### src/rtl/vga_timing_pkg.sv
// vga_timing_pkg: 640x480@60 Hz raster constants and coordinate type
package vga_timing_pkg;
    typedef logic [9:0] coord_t;
    localparam coord_t H_VISIBLE    = 10'd640;
    localparam coord_t H_FP         = 10'd16;
    localparam coord_t H_SYNC       = 10'd96;
    localparam coord_t H_BP         = 10'd48;
    localparam coord_t H_TOTAL      = H_VISIBLE + H_FP + H_SYNC + H_BP;
    localparam coord_t V_VISIBLE    = 10'd480;
    localparam coord_t V_FP         = 10'd10;
    localparam coord_t V_SYNC       = 10'd2;
    localparam coord_t V_BP         = 10'd33;
    localparam coord_t V_TOTAL      = V_VISIBLE + V_FP + V_SYNC + V_BP;
    localparam coord_t H_SYNC_START = H_VISIBLE + H_FP;
    localparam coord_t H_SYNC_END   = H_SYNC_START + H_SYNC - 10'd1;
    localparam coord_t V_SYNC_START = V_VISIBLE + V_FP;
    localparam coord_t V_SYNC_END   = V_SYNC_START + V_SYNC - 10'd1;
endpackage

### src/rtl/vga_scan_gen_if.sv
// vga_scan_gen_if: raster position, syncs and sprite address towards the renderers
interface vga_scan_gen_if;
    import vga_timing_pkg::*;
    coord_t     DrawX;
    coord_t     DrawY;
    logic       blank;
    logic       hs;
    logic       vs;
    logic       frame_start;
    logic [9:0] rom_address;
    logic       hs_d;
    logic       vs_d;
    logic       blank_d;
    modport master (output DrawX, DrawY, blank, hs, vs, frame_start, rom_address, hs_d, vs_d, blank_d);
    modport slave  (input  DrawX, DrawY, blank, hs, vs, frame_start, rom_address, hs_d, vs_d, blank_d);
endinterface

### src/rtl/sync_delay.sv
// sync_delay: N-stage shift register aligning {hs, vs, blank} with registered colour
module sync_delay #(
    parameter int N = 1
) (
    input  logic       vga_clk,
    input  logic       reset_n,
    input  logic [2:0] din,
    output logic [2:0] dout
);
    logic [2:0] sr [N];
    always_ff @(posedge vga_clk or negedge reset_n) begin
        if (!reset_n) begin
            for (int i = 0; i < N; i++) sr[i] <= 3'b110;
        end else begin
            sr[0] <= din;
            for (int i = 1; i < N; i++) sr[i] <= sr[i-1];
        end
    end
    assign dout = sr[N-1];
endmodule

### src/rtl/vga_scan_gen.sv
// vga_scan_gen: 640x480@60 Hz raster counters, syncs and stretched 32x32 sprite address
module vga_scan_gen
    import vga_timing_pkg::*;
#(
    parameter int PIPE_DLY = 1,
    parameter int TEX_W    = 32,
    parameter int TEX_H    = 32
) (
    input  logic      vga_clk,
    input  logic      reset_n,
    vga_scan_gen_if.master vga
);
    localparam coord_t H_LAST     = H_TOTAL - 10'd1;
    localparam coord_t V_LAST     = V_TOTAL - 10'd1;
    localparam coord_t SUB_X_LAST = coord_t'(int'(H_VISIBLE) / TEX_W - 1);
    localparam coord_t SUB_Y_LAST = coord_t'(int'(V_VISIBLE) / TEX_H - 1);

    coord_t     x, y, nx, ny, sub_x, sub_y;
    logic [4:0] tex_x, tex_y;
    logic       line_wrap, frame_wrap, hs, vs, blank, frame_start;

    always_comb begin
        line_wrap  = x == H_LAST;
        frame_wrap = line_wrap && y == V_LAST;
        nx         = line_wrap ? '0 : x + 10'd1;
        ny         = frame_wrap ? '0 : line_wrap ? y + 10'd1 : y;
    end

    // Syncs are decoded from the next position so they line up with x/y.
    always_ff @(posedge vga_clk or negedge reset_n) begin
        if (!reset_n) begin
            x           <= H_LAST;
            y           <= V_LAST;
            hs          <= 1'b1;
            vs          <= 1'b1;
            blank       <= 1'b0;
            frame_start <= 1'b0;
            sub_x       <= '0;
            sub_y       <= '0;
            tex_x       <= '0;
            tex_y       <= '0;
        end else begin
            x           <= nx;
            y           <= ny;
            hs          <= !(nx >= H_SYNC_START && nx <= H_SYNC_END);
            vs          <= !(ny >= V_SYNC_START && ny <= V_SYNC_END);
            blank       <= nx < H_VISIBLE && ny < V_VISIBLE;
            frame_start <= nx == '0 && ny == '0;
            if (line_wrap) begin
                sub_x <= '0;
                tex_x <= '0;
            end else if (x < H_VISIBLE - 10'd1 && y < V_VISIBLE) begin
                sub_x <= sub_x == SUB_X_LAST ? '0 : sub_x + 10'd1;
                tex_x <= sub_x == SUB_X_LAST ? tex_x + 5'd1 : tex_x;
            end
            if (frame_wrap) begin
                sub_y <= '0;
                tex_y <= '0;
            end else if (line_wrap && y < V_VISIBLE - 10'd1) begin
                sub_y <= sub_y == SUB_Y_LAST ? '0 : sub_y + 10'd1;
                tex_y <= sub_y == SUB_Y_LAST ? tex_y + 5'd1 : tex_y;
            end
        end
    end

    sync_delay #(.N(PIPE_DLY)) u_sync_delay (
        .vga_clk (vga_clk),
        .reset_n (reset_n),
        .din     ({hs, vs, blank}),
        .dout    ({vga.hs_d, vga.vs_d, vga.blank_d})
    );

    assign vga.DrawX       = x;
    assign vga.DrawY       = y;
    assign vga.hs          = hs;
    assign vga.vs          = vs;
    assign vga.blank       = blank;
    assign vga.frame_start = frame_start;
    assign vga.rom_address = blank ? {tex_y, tex_x} : '0;
endmodule

### src/flat_wrapper.sv
// flat-port wrapper written by rule: the top's interface ports become plain ports
module vga_scan_gen_flat import vga_timing_pkg::*;
#(
    parameter int PIPE_DLY = 1,
    parameter int TEX_W    = 32,
    parameter int TEX_H    = 32
)
  (vga_clk, reset_n, vga_DrawX, vga_DrawY, vga_blank, vga_hs, vga_vs, vga_frame_start, vga_rom_address, vga_hs_d, vga_vs_d, vga_blank_d);
  vga_scan_gen_if vga_i ();
  input  logic vga_clk;
  input  logic reset_n;
  output wire logic [$bits(vga_i.DrawX)-1:0] vga_DrawX;
  output wire logic [$bits(vga_i.DrawY)-1:0] vga_DrawY;
  output wire logic [$bits(vga_i.blank)-1:0] vga_blank;
  output wire logic [$bits(vga_i.hs)-1:0] vga_hs;
  output wire logic [$bits(vga_i.vs)-1:0] vga_vs;
  output wire logic [$bits(vga_i.frame_start)-1:0] vga_frame_start;
  output wire logic [$bits(vga_i.rom_address)-1:0] vga_rom_address;
  output wire logic [$bits(vga_i.hs_d)-1:0] vga_hs_d;
  output wire logic [$bits(vga_i.vs_d)-1:0] vga_vs_d;
  output wire logic [$bits(vga_i.blank_d)-1:0] vga_blank_d;
  assign vga_DrawX = vga_i.DrawX;
  assign vga_DrawY = vga_i.DrawY;
  assign vga_blank = vga_i.blank;
  assign vga_hs = vga_i.hs;
  assign vga_vs = vga_i.vs;
  assign vga_frame_start = vga_i.frame_start;
  assign vga_rom_address = vga_i.rom_address;
  assign vga_hs_d = vga_i.hs_d;
  assign vga_vs_d = vga_i.vs_d;
  assign vga_blank_d = vga_i.blank_d;
  vga_scan_gen #(.PIPE_DLY(PIPE_DLY), .TEX_W(TEX_W), .TEX_H(TEX_H)) u_core (.vga_clk(vga_clk), .reset_n(reset_n), .vga(vga_i));
endmodule
### config.mk
export PLATFORM = ihp-sg13g2
export DESIGN_NAME = vga_scan_gen_flat
export DESIGN_NICKNAME = d
export VERILOG_FILES = /design/src/rtl/vga_timing_pkg.sv /design/src/rtl/vga_scan_gen_if.sv /design/src/rtl/sync_delay.sv /design/src/rtl/vga_scan_gen.sv /design/src/flat_wrapper.sv
export SDC_FILE = /design/constraint.sdc
export NUM_CORES = 1
export LEC_CHECK = 0
export BUFFER_PORTS_ARGS = -buffer_cell sg13g2_buf_2
export CORE_AREA = 22 22 116 119
export CTS_BUF_LIST = sg13g2_buf_4 sg13g2_buf_8
export DETAILED_ROUTE_END_ITERATION = 8
export DIE_AREA = 0 0 138 141
export GPL_TIMING_DRIVEN = 1
export PLACE_DENSITY_LB_ADDON = 0.05
export SLEW_MARGIN = 20
export SYNTH_ARGS = -nofsm -noshare
export SYNTH_HDL_FRONTEND = slang
export SYNTH_SLANG_ARGS = --single-unit
### constraint.sdc
create_clock -name vga_clk -period 2.5 [get_ports vga_clk]
set_clock_uncertainty 0.1 [all_clocks]
set_input_delay 0.125 -clock vga_clk [delete_from_list [all_inputs] [get_ports vga_clk]]
set_output_delay 0.125 -clock vga_clk [all_outputs]
set_load 0.005 [all_outputs]
== Yosys cells after proc, flatten, opt, wreduce, memory -nomap -nowiden ==
Index checks and enable logic that the tools add are counted.

* Output and inout bits: 37
* Logic and storage cells: 63
* Memory bits (writable): 0
* Bits in registers: 57
* Memories kept: 0
* Bits in read-only memories: 0
* Latch bits: 0
* Input port bits: 2

* Multipliers: 0
* Magnitude comparators: 9
* Eq/ne operators: 4
* $add $sub $neg: 6
* Divide/modulo/power cells: 0
* Shift-type cells: 0
* Bitwise logic cells: 0
* Multiplexer cells: 16
* Reductions and logical operators: 17

{| class="wikitable"
|+ Operators by type and width
! operator !! count
|-
| $mux 10 || 10
|-
| $add 10x1->10 const B || 4
|-
| $lt 10x9->1 const B || 3
|-
| $mux 5 || 6
|-
| $eq 10x10->1 const B || 2
|-
| $logic_not 10->1 || 2
|-
| $lt 10x10->1 const B || 2
|-
| $add 5x1->5 const B || 2
|-
| $eq 10x4->1 const B || 1
|-
| $eq 10x5->1 const B || 1
|-
| $ge 10x10->1 const B || 1
|-
| $ge 10x9->1 const B || 1
|-
| $le 10x10->1 const B || 1
|-
| $le 10x9->1 const B || 1
|-
| $reduce_bool 2->1 || 4
|-
| $logic_and 1x1->1 || 7
|-
| $reduce_and 2->1 || 2
|-
| $logic_not 1->1 || 2
|}

== Longest topological paths before layout ==
Gate-level depths: netlist (run 1).

* Word-level depth: 6
* Depth in mapped cells: 8
* Mapped depth without buffers: 6

== Hierarchy ==
A second synthesis (run 1) with hierarchy kept.

* Cell total of the unflattened synthesis: 330
* Area total of the unflattened synthesis: 5454.0 sq um

{| class="wikitable"
|+ By module, submodules not included
! module !! area an instance (sq um) !! seq. area each (sq um) !! cells an instance !! times used
|-
| vga_scan_gen || 5278.0 || 2645.4 || 323 || 1
|-
| sync_delay || 176.0 || 147.0 || 7 || 1
|}

== Worst setup path before layout (run 1) ==
No wires, ideal clock.

* Path kind: register to register
* Start: register u_core.x[0], in the netlist u_core.vga.DrawX[0]
* End: register u_core.frame_start, in the netlist u_core.vga.frame_start
* Arrival: 1298 ps
* Cell stages (with the launch flop): 7
* Required time: 2262 ps
* Path buffers: 0
* Path slack: 964 ps
* Library setup time: 138 ps
* Path through: dfrbpq_1 -> or4_1 -> nor4_2 -> nand4_1 -> mux2_1 -> nand2_1 -> nor4_1

* Word-level cells in the longest chain between the ends: 5
* Elaborated cells on any way between the ends: 9
* Those cells by class: add/sub: 1; eq/ne: 1; mux: 3; reduce/logical: 4

{| class="wikitable"
|+ RTL lines
! item !! RTL line !! source
|-
| from (decl) || vga_scan_gen.sv:18 || <nowiki>coord_t x, y, nx, ny, sub_x, sub_y;</nowiki>
|-
| from (signal assigned) || vga_scan_gen.sv:43 || <nowiki>x <= nx;</nowiki>
|-
| branches (longest 4 deep; another with $add 10x1->10) || - ||
|-
| $logic_and 1x1->1 (*) || vga_scan_gen.sv:48 || <nowiki>frame_start <= nx == '0 && ny == '0;</nowiki>
|-
| to (signal assigned) || vga_scan_gen.sv:37 || <nowiki>frame_start <= 1'b0;</nowiki>
|-
| to (signal assigned) || vga_scan_gen.sv:48 ||
|-
| to (decl) || vga_scan_gen.sv:20 || <nowiki>logic line_wrap, frame_wrap, hs, vs, blank, frame_start;</nowiki>
|}

Every way passes the cells marked *.
A chain may end at the register's enable or synchronous reset.

== Worst setup path in the final report (run 1) ==
* Start: register u_core.x[0], in the netlist u_core.vga.DrawX[0]
* End: register u_core.tex_y[2]

* Word-level cells in the longest chain between the ends: 4
* Elaborated cells on any way between the ends: 7
* Those cells by class: eq/ne: 1; mux: 1; reduce/logical: 5

{| class="wikitable"
|+ RTL lines
! item !! RTL line !! source
|-
| $eq 10x10->1 (*) || vga_scan_gen.sv:23 || <nowiki>line_wrap = x == H_LAST;</nowiki>
|-
| $logic_and 1x1->1, on equally long branches || vga_scan_gen.sv:59, vga_scan_gen.sv:24 ||
|-
| $reduce_bool 2->1 (no line) || - ||
|-
| $reduce_and 2->1 (no line) || - ||
|-
| to (signal assigned) || vga_scan_gen.sv:61 || <nowiki>tex_y <= sub_y == SUB_Y_LAST ? tex_y + 5'd1 : tex_y;</nowiki>
|-
| to (decl) || vga_scan_gen.sv:19 || <nowiki>logic [4:0] tex_x, tex_y;</nowiki>
|}

Every way passes the cells marked *; elsewhere a longest branch is shown, timed or not.

==> parameters.txt, run 1 <==
Parameter                              Value

Status
  Outcome    finished with violations
  Failing checks    fanout limit

GRT
  Via count of the first global-routing pass    2539
  Total track usage    0.06994
  Total gr overflow    0
  Global-route wire length before repair    15180 µm
  Antenna violations before repair    0
  Maximum number of pins on one net before global-route repair    17

Critical path
  Top fanout value on the critical path    6
  Launch instance of the worst register-to-register path    u_core.vga.DrawX[0]
  Destination of the worst register-to-register timing path    u_core.tex_y[2]
  Critical Path Source Type    flop
  Worst setup path startpoint    u_core.vga.DrawX[0]
  Setup Crit Path Kind    reg2reg
  Arrival time at the worst endpoint    1.90 ns
  Worst R2R Setup Slack    0.70 ns
  Worst Path Required    2.60 ns
  Depth of the worst register-to-register path    7
  Type of element capturing the critical path    flop

Detailed routing
  Count of TritonRoute iterations in the first routing pass    4
  Number of violations reported at the end of detailed-routing iteration 0    202
  Final antenna-violating net count    0
  Vias per inst    6.122
  Via count of the routed design    2510
  Remaining routing DRC violations    0
  Final routed wire length divided by cell count    22.82 µm
  Aggregate routed wire length    9355 µm

Yosys
  Compound-cell area share of the yosys netlist    0.08248
  Most used standard cell by instance count after synthesis    sg13g2_dfrbpq_1
  Proportion of netlist area held by the largest area contributor    0.5058
  Netlist Area Pre-Place    5521 µm²
  Main combinational cell family by area after synthesis    simple AND/OR/NAND/NOR gates
  Most area-hungry cell type in the Yosys netlist    sg13g2_dfrbpq_1
  Top cells by area, synth    sg13g2_dfrbpq_1 (51%), sg13g2_nand2_1 (4.5%), sg13g2_nor2_1 (4.5%)
  Synthesized net count    340
  Number of warnings printed during yosys synthesis    1
  Fraction of synthesized area in multiplexers    0.01315
  XOR/XNOR Fraction of Synth Area    0.06310
  Part of the Yosys area used for sequential elements    0.5058
  Synthesized instance count    338
  Synthesized-area fraction occupied by and/or/nand/nor cells    0.2938
  Count of unique library cells instantiated by Yosys    30
  Primary FF master, synth    sg13g2_dfrbpq_1
  Post-synthesis register bit count    57
  Per-instance average area after synthesis    16.33 µm²
  Top post-synthesis cells by count    sg13g2_dfrbpq_1 (57), sg13g2_nand2_1 (34), sg13g2_nor2_1 (34)

Die
  IO Count    39
  Number of tap cells added at floorplan    0
  Core Area    8845 µm²
  Floorplan die area    19460 µm²
  Initial core utilization    0.6242
  Row count    25
  Vertical die dimension    141 µm
  Die Wd    138 µm

STA
  Peak clock frequency supported by timing    554.6 MHz
  Worst slew pin tran    0.3530 ns
  Relative slew margins    0.8592
  Final Hold Violating Endpoints    0
  Min Clock Period, post-route    1.803 ns
  RSZ-0062 raised after global routing    false
  Count of pins over their slew limit    0
  Total setup violations reported at the end of the flow    0
  Max-fanout violation count    1
  Final-layout setup total negative slack    0 ns
  Share of the clock period used by the worst path    0.7213

Pwr
  Leakage component of the power    190.1 nW
  NetSw    0.2812 mW
  Share of power burned in the clock network    0.384
  Combinational share of power    0.008
  Cell-internal power    1.694 mW
  Areal power density over the cells    310.8 nW/µm²
  Worst ir drop on vdd    0.002518 V
  Switching portion of total power    0.1424
  Flop pwr share    0.608

Clocking
  Deepest level of the CTS H-tree    4
  Post-CTS resize count    0
  CTS tree    done
  Clock Path Buffers    2
  CTS clk-pin slew, worst paths    0.03 ns
  Sinks on Clock Net    57
  CTS Root Cell    sg13g2_buf_4
  Num CTS Buffers    17
  Clock latency of the later-clocked register in the worst-skew pair    0.33 ns

Layout
  Final antenna diode count    0
  Seq. cell area    2792 µm²
  Share of cells above drive strength 1    0.1439
  Relative area change from synthesis to final layout    15.12%
  Final cell utilization of the core    0.7186
  Nets    407
  Area of the multi-input gates    2498 µm²
  Fillers    409

Min path
  Worst hold endpoint    u_core.u_sync_delay.dout[2]
  Path type of the worst min-delay path    reg2reg
  Start point of the worst hold path    u_core.vga.hs
  Cell count of the worst hold path    0

Place
  Global placer's final weighted congestion    0.5142
  Final HPWL DP    7161 µm
  Buffers added on ports    38

Job
  Count of maximum capacitance violations    0
[metal layers]
layer | routed length (µm) | track usage | share of wire | vias up
Metal2 | 4872 | 0.1724 | 0.52 | 1118
Metal3 | 4305 | 0.1138 | 0.46 | 41
Metal5 | 0 | 0 | 0 | -
Metal1 | - | - | - | 1351
Metal4 | 177 | 0.001470 | 0.019 | 0
[sequential cells by signal, summed over array words and instances, names as in the netlist, 3 cells and up]
| name | flops |
|---|---|
| u_core.sub_y | 10 |
| u_core.tex_y | 5 |
| u_core.u_sync_delay.dout | 3 |
| u_core.tex_x | 5 |
| u_core.sub_x | 10 |
| u_core.vga.DrawX | 10 |
| u_core.vga.DrawY | 10 |
[stage by stage]
| step | instances | total power [mW] | cell area (µm²) | setup WS (ns) | hold slack (ns) |
|---|---|---|---|---|---|
| floorplan | 338 | 1.213 | 5521 | 0.9640 | 0.09302 |
| global placement | 385 | 1.227 | 5910 | 0.7957 | 0.09529 |
| detailed placement | 385 | 1.227 | 5910 | 0.7338 | 0.1030 |
| CTS | 410 | 1.989 | 6356 | 0.7143 | 0.1115 |
| global route | 410 | 2.033 | 6356 | 0.5632 | 0.1134 |
| finish | 410 | 1.975 | 6356 | 0.6968 | 0.1082 |
[power groups by stage]
stage,registers (mW),clock network (mW),logic [mW]
after floorplan,1.21,0,0.0000323
after global placement,1.21,0,0.0147
after detailed placement,1.21,0,0.0148
after CTS,1.20,0.773,0.0158
after global routing,1.20,0.816,0.0171
final,1.20,0.759,0.0153
[layout by cell type, fill, tap and decap left out, drive strengths merged]
cell / Yosys / layout
dlygate4sd3: 0 / 1
nand2: 34 / 34
dfrbpq: 57 / 57
nor3: 10 / 10
nor2b: 2 / 2
or4: 3 / 3
mux2: 4 / 4
nor4: 10 / 10
a21o: 3 / 3
nand4: 10 / 10
a21oi: 18 / 18
xnor2: 16 / 16
nand2b: 4 / 4
o21ai: 22 / 22
and2: 15 / 15
nand3b: 7 / 7
or2: 7 / 7
inv: 21 / 28
and3: 4 / 4
a22oi: 1 / 1
or3: 10 / 10
xor2: 8 / 8
and4: 4 / 4
nand3: 17 / 17
buf: 13 / 77
a221oi: 3 / 3
nor2: 35 / 35
[how the worst max path moves through the flow]
stage	endpoint	slack, ns	cells past startpoint
final	u_core.tex_y[2]	0.70	7
after global routing	u_core.tex_y[4]	0.56	7
after CTS	u_core.tex_y[2]	0.71	7
after detailed placement	u_core.tex_y[3]	0.73	7
after global placement	u_core.tex_y[3]	0.80	7
after floorplan	u_core.vga.frame_start	0.96	6
[worst max-delay path: stages, from the launching register on]
cell and delay (ns):
sg13g2_dfrbpq_1 0.22, sg13g2_or4_1 0.30, sg13g2_nor4_2 0.24, sg13g2_nand3_1 0.27
sg13g2_buf_1 0.17, sg13g2_buf_1 0.13, sg13g2_or3_1 0.16, sg13g2_a21oi_1 0.07
[cell families (layout without fill, tap and decap cells)]
group	count (synthesis)	after routing
xor gates and xnor gates	24	24
AOI/OAI and AO/OA	47	47
DFF	57	57
and+or+nand+nor	172	172
buffers and inverters	34	106
muxes	4	4
[repair_timing]
item	in CTS	in global routing
hold endpoints to repair	2	0
setup buffers	0	0
hold buffers	1	0
[layout make-up]
| cell class | count | share of cell area |
|---|---|---|
| Sequential cell | 57 | 0.4393 |
| Multi-Input combinational cell | 247 | 0.3931 |
| Timing Repair Buffer | 61 | 0.08193 |
| Clock buffer | 17 | 0.06166 |
| Inverter | 21 | 0.01798 |
| Clock inverter | 7 | 0.005995 |
(Power assumes the default switching activity.)
==> run 2, diff against run 1 <==
Settings changed: CORE_AREA 22 22 116 119 to 22 22 120 123, DIE_AREA 0 0 138 141 to 0 0 142 145.
Clock period 2.5 ns to 1.72 ns, I/O delays scaled along.
==> run 2 against run 1 <==
Against the previous run: the flow still finishes with violations (fanout limit); critical path depth unchanged; maximum frequency increased by 12%; sequential share of layout area decreased by 0.98 points; via count increased by 0.56%; die area increased by 5.8%; global-route usage decreased by 0.23 points; sequential power increased by 46%; power increased by 45%; clock power increased by 45%; first-iteration DRC count decreased by 43%; non-clock buffer count increased by 15; final cell count increased by 3.7%; largest cell class unchanged.
==> parameters.txt, run 2 (synthesis gave the netlist of run 1 again) <==
Parameter                              Value

Layout
  Top library cells by usage in the layout, fill and taps aside    sg13g2_dfrbpq_1 (57), sg13g2_buf_2 (42), sg13g2_nor2_1 (34), sg13g2_nand2_1 (34), sg13g2_buf_1 (32)
  Fillers    481 (+18%)
  Share of cells above drive strength 1    0.1553 (+0.01139)
  Relative area change from synthesis to final layout    17.75%
  Number of non-filler instances in the completed layout    425 (+3.7%)
  Final antenna diode count    0 (unchanged)
  Most common cell after layout, fill and taps aside    sg13g2_dfrbpq_1
  Post-route cell area    6501 µm² (+2.3%)
  Nets    422 (+3.7%)

Detailed routing
  Number of violations reported at the end of detailed-routing iteration 0    116 (-43%)
  Vias per inst    5.939 (-3.0%)
  Count of TritonRoute iterations in the first routing pass    4 (unchanged)
  Detailed-routed wire length on Metal4    280 µm (+58%)
  Metal3 Wirelength    4218 µm (-2.0%)
  Final antenna-violating net count    0 (unchanged)
  Remaining routing DRC violations    0 (unchanged)
  Via count of the routed design    2524 (+0.56%)
  Aggregate routed wire length    9733 µm (+4.0%)
  Length of routed wiring on Metal2    5234 µm (+7.4%)
  Final routed wire length divided by cell count    22.90 µm (+0.37%)

Critical path
  Critical Path Source Type    flop
  Destination of the worst register-to-register timing path    u_core.vga.vs
  Setup Crit Path Kind    reg2reg
  Cell type of the slowest stage on the worst timing path    sg13g2_or4_1
  Crit-path leading delay family    simple AND/OR/NAND/NOR gates
  Worst R2R Setup Slack    0.12 ns (-0.58 ns)
  Worst Path Required    1.81 ns (-0.79 ns)
  Crit-path cells    or4_1, nor4_2, buf_2, buf_1, nand4_1, mux2_1, nor4_2
  Buf+Inv Stages, Crit Path    2 (unchanged)
  Launch instance of the worst register-to-register path    u_core.vga.DrawX[0]
  Most prevalent standard cell on the critical path    sg13g2_nor4_2
  Top fanout value on the critical path    8 (+2)
  Delay of the slowest cell on the worst path    0.25 ns (-0.05 ns)
  Arrival time at the worst endpoint    1.69 ns (-0.21 ns)
  Depth of the worst register-to-register path    7 (unchanged)
  Type of element capturing the critical path    flop

Min path
  Path type of the worst min-delay path    reg2reg
  Start point of the worst hold path    u_core.vga.hs
  Worst hold endpoint    u_core.u_sync_delay.dout[2]
  Cell count of the worst hold path    0 (unchanged)

Die
  Number of tap cells added at floorplan    0 (unchanged)
  IO Count    39 (unchanged)
  Die Wd    142 µm (+2.9%)
  Floorplan die area    20590 µm² (+5.8%)
  Initial core utilization    0.5737 (-0.05049)
  Core Area    9624 µm² (+8.8%)
  Row count    26 (+4.0%)
  Vertical die dimension    145 µm (+2.8%)

Job
  Count of maximum capacitance violations    0 (unchanged)

Clocking
  Deepest level of the CTS H-tree    4 (unchanged)
  CTS clk-pin slew, worst paths    0.03 ns (about the same)
  CTS Root Cell    sg13g2_buf_4
  Clock latency of the later-clocked register in the worst-skew pair    0.32 ns (about the same)
  Sinks on Clock Net    57 (unchanged)
  CTS tree    done
  Num CTS Buffers    17 (unchanged)
  Clock Path Buffers    2 (unchanged)

Status
  Failing checks    fanout limit
  Outcome    finished with violations

STA
  Max-fanout violation count    1 (unchanged)
  Relative slew margins    0.8585 (about the same)
  Final-layout setup total negative slack    0 ns (unchanged)
  Final Hold Violating Endpoints    0 (unchanged)
  RSZ-0062 raised after global routing    false
  Worst slew pin tran    0.3548 ns (+0.001784 ns)
  Minimum setup slack in the final design    0.1164 ns (-0.5804 ns)
  Total setup violations reported at the end of the flow    0 (unchanged)
  Min Clock Period, post-route    1.604 ns (-0.1996 ns)
  Count of pins over their slew limit    0 (unchanged)
  Share of the clock period used by the worst path    0.9323 (+0.2111)
  Peak clock frequency supported by timing    623.6 MHz (+12%)

Place
  Placement-stage cell area    6000 µm² (+1.5%)
  Final HPWL DP    7477 µm (+4.4%)
  Buffers added on ports    38 (unchanged)
  Global placer's final weighted congestion    0.4858 (-5.5%)
  Post-Place Worst Slack    0.05974 ns (-0.6740 ns)
  Placed cell count    397 (+3.1%)

GRT
  Total gr overflow    0 (unchanged)
  Maximum number of pins on one net before global-route repair    17 (unchanged)
  Antenna violations before repair    0 (unchanged)
  Via count of the first global-routing pass    2637 (+3.9%)
  Total track usage    0.06762 (-0.002324)
  Global-route wire length before repair    15700 µm (+3.4%)

Pwr
  Areal power density over the cells    441.0 nW/µm² (+42%)
  Worst ir drop on vdd    0.004546 V (+81%)
  Leakage component of the power    230.0 nW (+21%)
-- run 2: cell count changes in the layout (fill, tap and decap cells not counted) --
| cell | previous run | this run |
|---|---|---|
| sg13g2_buf_1 | 22 | 32 |
| sg13g2_nor4_1 | 7 | 5 |
| sg13g2_buf_4 | 1 | 2 |
| sg13g2_nor4_2 | 3 | 5 |
| sg13g2_buf_2 | 38 | 42 |
-- run 2: power by group --
part           switching (mW)  internal (mW)  total [mW]
clock network           0.387          0.710        1.10
registers                   0           1.75        1.75
logic                  0.0181        0.00552      0.0237
-- run 2: metrics by stage --
step                        util  power [mW]  hold WS [ns]
after floorplan                -       1.763       0.08301
after CTS                 0.6699       2.890        0.1090
after global routing      0.6755       2.945        0.1113
final                     0.6755       2.867        0.1062
after global placement    0.6235       1.785        0.1027
after detailed placement  0.6235       1.785        0.1012
-- run 2: per-layer routing --
metal	track usage	share of wire
Metal5	0	0
Metal4	0	0.029
Metal3	0.1059	0.43
Metal2	0.1716	0.54
-- run 2: worst max path at each step --
| stage | to | slack (ns) | cells after the start | from |
|---|---|---|---|---|
| floorplan | u_core.vga.frame_start | 0.18 | 6 | u_core.vga.DrawX[0] |
| global placement | u_core.tex_y[0] | 0.11 | 7 | u_core.vga.DrawX[0] |
| detailed placement | u_core.tex_y[3] | 0.06 | 6 | u_core.vga.DrawX[0] |
| CTS | u_core.tex_y[3] | 0.06 | 6 | u_core.vga.DrawX[0] |
| global route | u_core.vga.vs | 0.007 | 7 | u_core.vga.DrawX[0] |
| finish | u_core.vga.vs | 0.12 | 7 | u_core.vga.DrawX[0] |
-- run 2: layout make-up --
cell class,instances,area [µm²],area share
timing repair buffer,76,644.1,0.09908
inverter,21,114.3,0.01758
clock buffer,17,391.9,0.06028
clock inverter,7,38.10,0.005861
multi-input combinational,247,2520,0.3877
sequential,57,2792,0.4295
-- run 2: repair_timing --
action                                  in CTS  in global routing
endpoints found under the hold margin        4                  0
endpoints found under the setup margin       0                 13
hold buffers                                 1                  0
gates resized for setup                      0                  3
setup buffers                                0                  3
-- run 2: worst reg2reg max path, stage by stage, from the launching register on --
cell and delay [ns]:
sg13g2_dfrbpq_1 0.23, sg13g2_or4_1 0.25, sg13g2_nor4_2 0.15, sg13g2_buf_2 0.12, sg13g2_buf_1 0.15, sg13g2_nand4_1 0.15, sg13g2_mux2_1 0.18, sg13g2_nor4_2 0.13
==> run 3, diff against run 2 <==
Settings changed: CORE_AREA 22 22 120 123 to 22 22 134 137, DIE_AREA 0 0 142 145 to 0 0 156 159.
==> run 3 against run 2 <==
Against the previous run: the run still ends with fanout limit unresolved; die area increased by 20%; final cell count increased by 0.94%; wire length increased by 3.5%; largest power group unchanged; sequential share of layout area decreased by 0.060 points; critical path type unchanged; via count increased by 4.1%; non-clock buffer count increased by 4.
==> parameters.txt, run 3 (synthesis gave the netlist of run 1 again) <==
Parameter                              Value

Place
  Placement-stage cell area    6022 µm² (+0.36%)
  Placed cell count    400 (+0.76%)
  Post-Place Worst Slack    0.007393 ns (-0.05234 ns)
  Global placer's final weighted congestion    0.5048 (+3.9%)
  Final HPWL DP    7536 µm (+0.79%)
  Buffers added on ports    38 (unchanged)

Pwr
  Cell-internal power    2.463 mW (about the same)
  Areal power density over the cells    443.3 nW/µm² (+0.54%)
  Share of power burned in the clock network    0.387 (+0.004)
  Leakage component of the power    413.2 nW (+80%)
  Worst ir drop on vdd    0.01433 V (+220%)
  NetSw    0.4226 mW (+4.4%)
  Combinational share of power    0.008 (about the same)
  Switching portion of total power    0.1464 (+0.005203)
  Flop pwr share    0.605 (-0.004)

Critical path
  Type of element capturing the critical path    flop
  Worst setup path endpoint    u_core.vga.vs
  Critical path depth in cells    9 (+2)
  Buf+Inv Stages, Crit Path    3 (+1)
  Crit-path cells    or4_1, nor4_2, buf_2, buf_1, buf_1, nand2_1, xnor2_1, nand2_1, nor4_2
  Setup Crit Path Kind    reg2reg
  Worst Path Required    1.82 ns (about the same)
  Depth of the worst register-to-register path    9 (+2)
  Delay of the slowest cell on the worst path    0.24 ns (about the same)
  Worst setup path startpoint    u_core.vga.DrawX[2]
  Arrival time at the worst endpoint    1.65 ns (-0.04 ns)
  Worst R2R Setup Slack    0.17 ns (+0.05 ns)
  Cell type of the slowest stage on the worst timing path    sg13g2_or4_1
  Destination of the worst register-to-register timing path    u_core.vga.vs
  Crit-path leading delay family    simple AND/OR/NAND/NOR gates
  Critical Path Source Type    flop
  Top fanout value on the critical path    7 (-1)
  Launch instance of the worst register-to-register path    u_core.vga.DrawX[2]

Detailed routing
  Vias per inst    6.126 (+3.1%)
  Number of violations reported at the end of detailed-routing iteration 0    115 (-0.86%)
  Final routed wire length divided by cell count    23.48 µm (+2.5%)
  Metal3 Wirelength    4616 µm (+9.4%)
  Uppermost layer routed    Metal4
  Length of routed wiring on Metal2    5316 µm (+1.6%)
  Final antenna-violating net count    0 (unchanged)
  Remaining routing DRC violations    0 (unchanged)
  Detailed-routed wire length on Metal4    142 µm (-49%)
  Count of TritonRoute iterations in the first routing pass    4 (unchanged)
  Aggregate routed wire length    10080 µm (+3.5%)
  Via count of the routed design    2628 (+4.1%)

Clocking
  CTS tree    done
  Clock Path Buffers    2 (unchanged)
  Deepest level of the CTS H-tree    4 (unchanged)
  Sinks on Clock Net    57 (unchanged)
  CTS clk-pin slew, worst paths    0.03 ns (about the same)
  Num CTS Buffers    17 (unchanged)
  CTS Root Cell    sg13g2_buf_4
  Clock latency of the later-clocked register in the worst-skew pair    0.34 ns (+0.02 ns)

Die
  Row count    30 (+15%)
  Floorplan die area    24800 µm² (+20%)
  Number of tap cells added at floorplan    0 (unchanged)
  Vertical die dimension    159 µm (+9.7%)
  IO Count    39 (unchanged)
  Die Wd    156 µm (+9.9%)
  Initial core utilization    0.4353 (-0.1384)
  Core Area    12680 µm² (+32%)

Status
  Outcome    finished with violations
  Failing checks    fanout limit

STA
  Total setup violations reported at the end of the flow    0 (unchanged)
  Relative slew margins    0.8575 (-0.001046)
  Final Hold Violating Endpoints    0 (unchanged)
  Share of the clock period used by the worst path    0.9014 (-0.03090)
  Count of pins over their slew limit    0 (unchanged)
  Post-route worst hold slack    0.1058 ns (-0.0003590 ns)
  Minimum setup slack in the final design    0.1695 ns (+0.05315 ns)
  Min Clock Period, post-route    1.550 ns (-0.05315 ns)
  Worst slew pin tran    0.3574 ns (+0.002621 ns)
  Max-fanout violation count    1 (unchanged)
  Peak clock frequency supported by timing    645.0 MHz (+3.4%)

Layout
  Relative area change from synthesis to final layout    17.91%
  Nets    426 (+0.95%)
  Share of cells above drive strength 1    0.1469 (-0.008441)
  Most common cell after layout, fill and taps aside    sg13g2_dfrbpq_1
  Number of non-filler instances in the completed layout    429 (+0.94%)
  Post-route cell area    6510 µm² (+0.14%)
  Final antenna diode count    0 (unchanged)
  Fillers    762 (+58%)
  Top library cells by usage in the layout, fill and taps aside    sg13g2_dfrbpq_1 (57), sg13g2_buf_2 (41), sg13g2_buf_1 (38)

GRT
  Via count of the first global-routing pass    2696 (+2.2%)
  Global-route wire length before repair    16420 µm (+4.5%)
  Antenna violations before repair    0 (unchanged)
  Total gr overflow    0 (unchanged)
  Maximum number of pins on one net before global-route repair    17 (unchanged)
  Total track usage    0.05817 (-0.009446)

Min path
  Path type of the worst min-delay path    reg2reg

Job
  Count of maximum capacitance violations    0 (unchanged)
-- run 3: changes by cell type in the layout (fill, tap and decap cells not counted), sizes merged --
cell  delta
buf      +4
-- run 3: per-stage QoR --
stage | setup TNS [ns] | utilization | power, mW
floorplan | 0 | - | 1.763
global placement | 0 | 0.4748 | 1.785
detailed placement | 0 | 0.4748 | 1.785
CTS | 0 | 0.5100 | 2.907
global route | -0.002353 | 0.5133 | 2.966
finish | 0 | 0.5133 | 2.886
-- run 3: layer usage --
metal	track usage	up-vias
Metal1	-	1392
Metal5	0	-
Metal3	0.09436	33
Metal4	0	0
Metal2	0.1434	1203
-- run 3: worst min path at each step --
| stage | start | endpoint | slack [ns] | depth (start not counted) |
|---|---|---|---|---|
| finish | u_core.vga.hs | u_core.u_sync_delay.dout[2] | 0.11 | 0 |
| global route | u_core.vga.hs | u_core.u_sync_delay.dout[2] | 0.12 | 0 |
| CTS | u_core.vga.hs | u_core.u_sync_delay.dout[2] | 0.11 | 0 |
| detailed placement | u_core.vga.hs | u_core.u_sync_delay.dout[2] | 0.1 | 0 |
| global placement | u_core.vga.hs | u_core.u_sync_delay.dout[2] | 0.09 | 0 |
| floorplan | reset_n | u_core.sub_x[0] | 0.08 | 0 |
-- run 3: cell type report --
| cell class | count | area (µm²) | area share |
|---|---|---|---|
| Clock buffer | 17 | 391.9 | 0.06020 |
| Clock inverter | 7 | 38.10 | 0.005853 |
| Inverter | 21 | 114.3 | 0.01756 |
| Multi-Input combinational cell | 247 | 2509 | 0.3855 |
| Sequential cell | 57 | 2792 | 0.4289 |
| Timing Repair Buffer | 80 | 664.1 | 0.1020 |
-- run 3: power by group through the flow --
stage | combinational (mW) | sequential, mW | clock (mW)
2_1_floorplan | 0.0000323 | 1.76 | 0
3_3_place_gp | 0.0228 | 1.76 | 0
3_5_place_dp | 0.0228 | 1.76 | 0
4_1_cts | 0.0242 | 1.75 | 1.14
5_1_grt | 0.0263 | 1.74 | 1.20
6_report | 0.0235 | 1.75 | 1.12
-- run 3: timing repair --
item,4_1_cts,5_1_grt
hold endpoints to repair,5,0
setup endpoints to repair,1,15
pin swaps,1,2
hold buffers,1,0
setup buffers,0,4
resized for setup,0,1
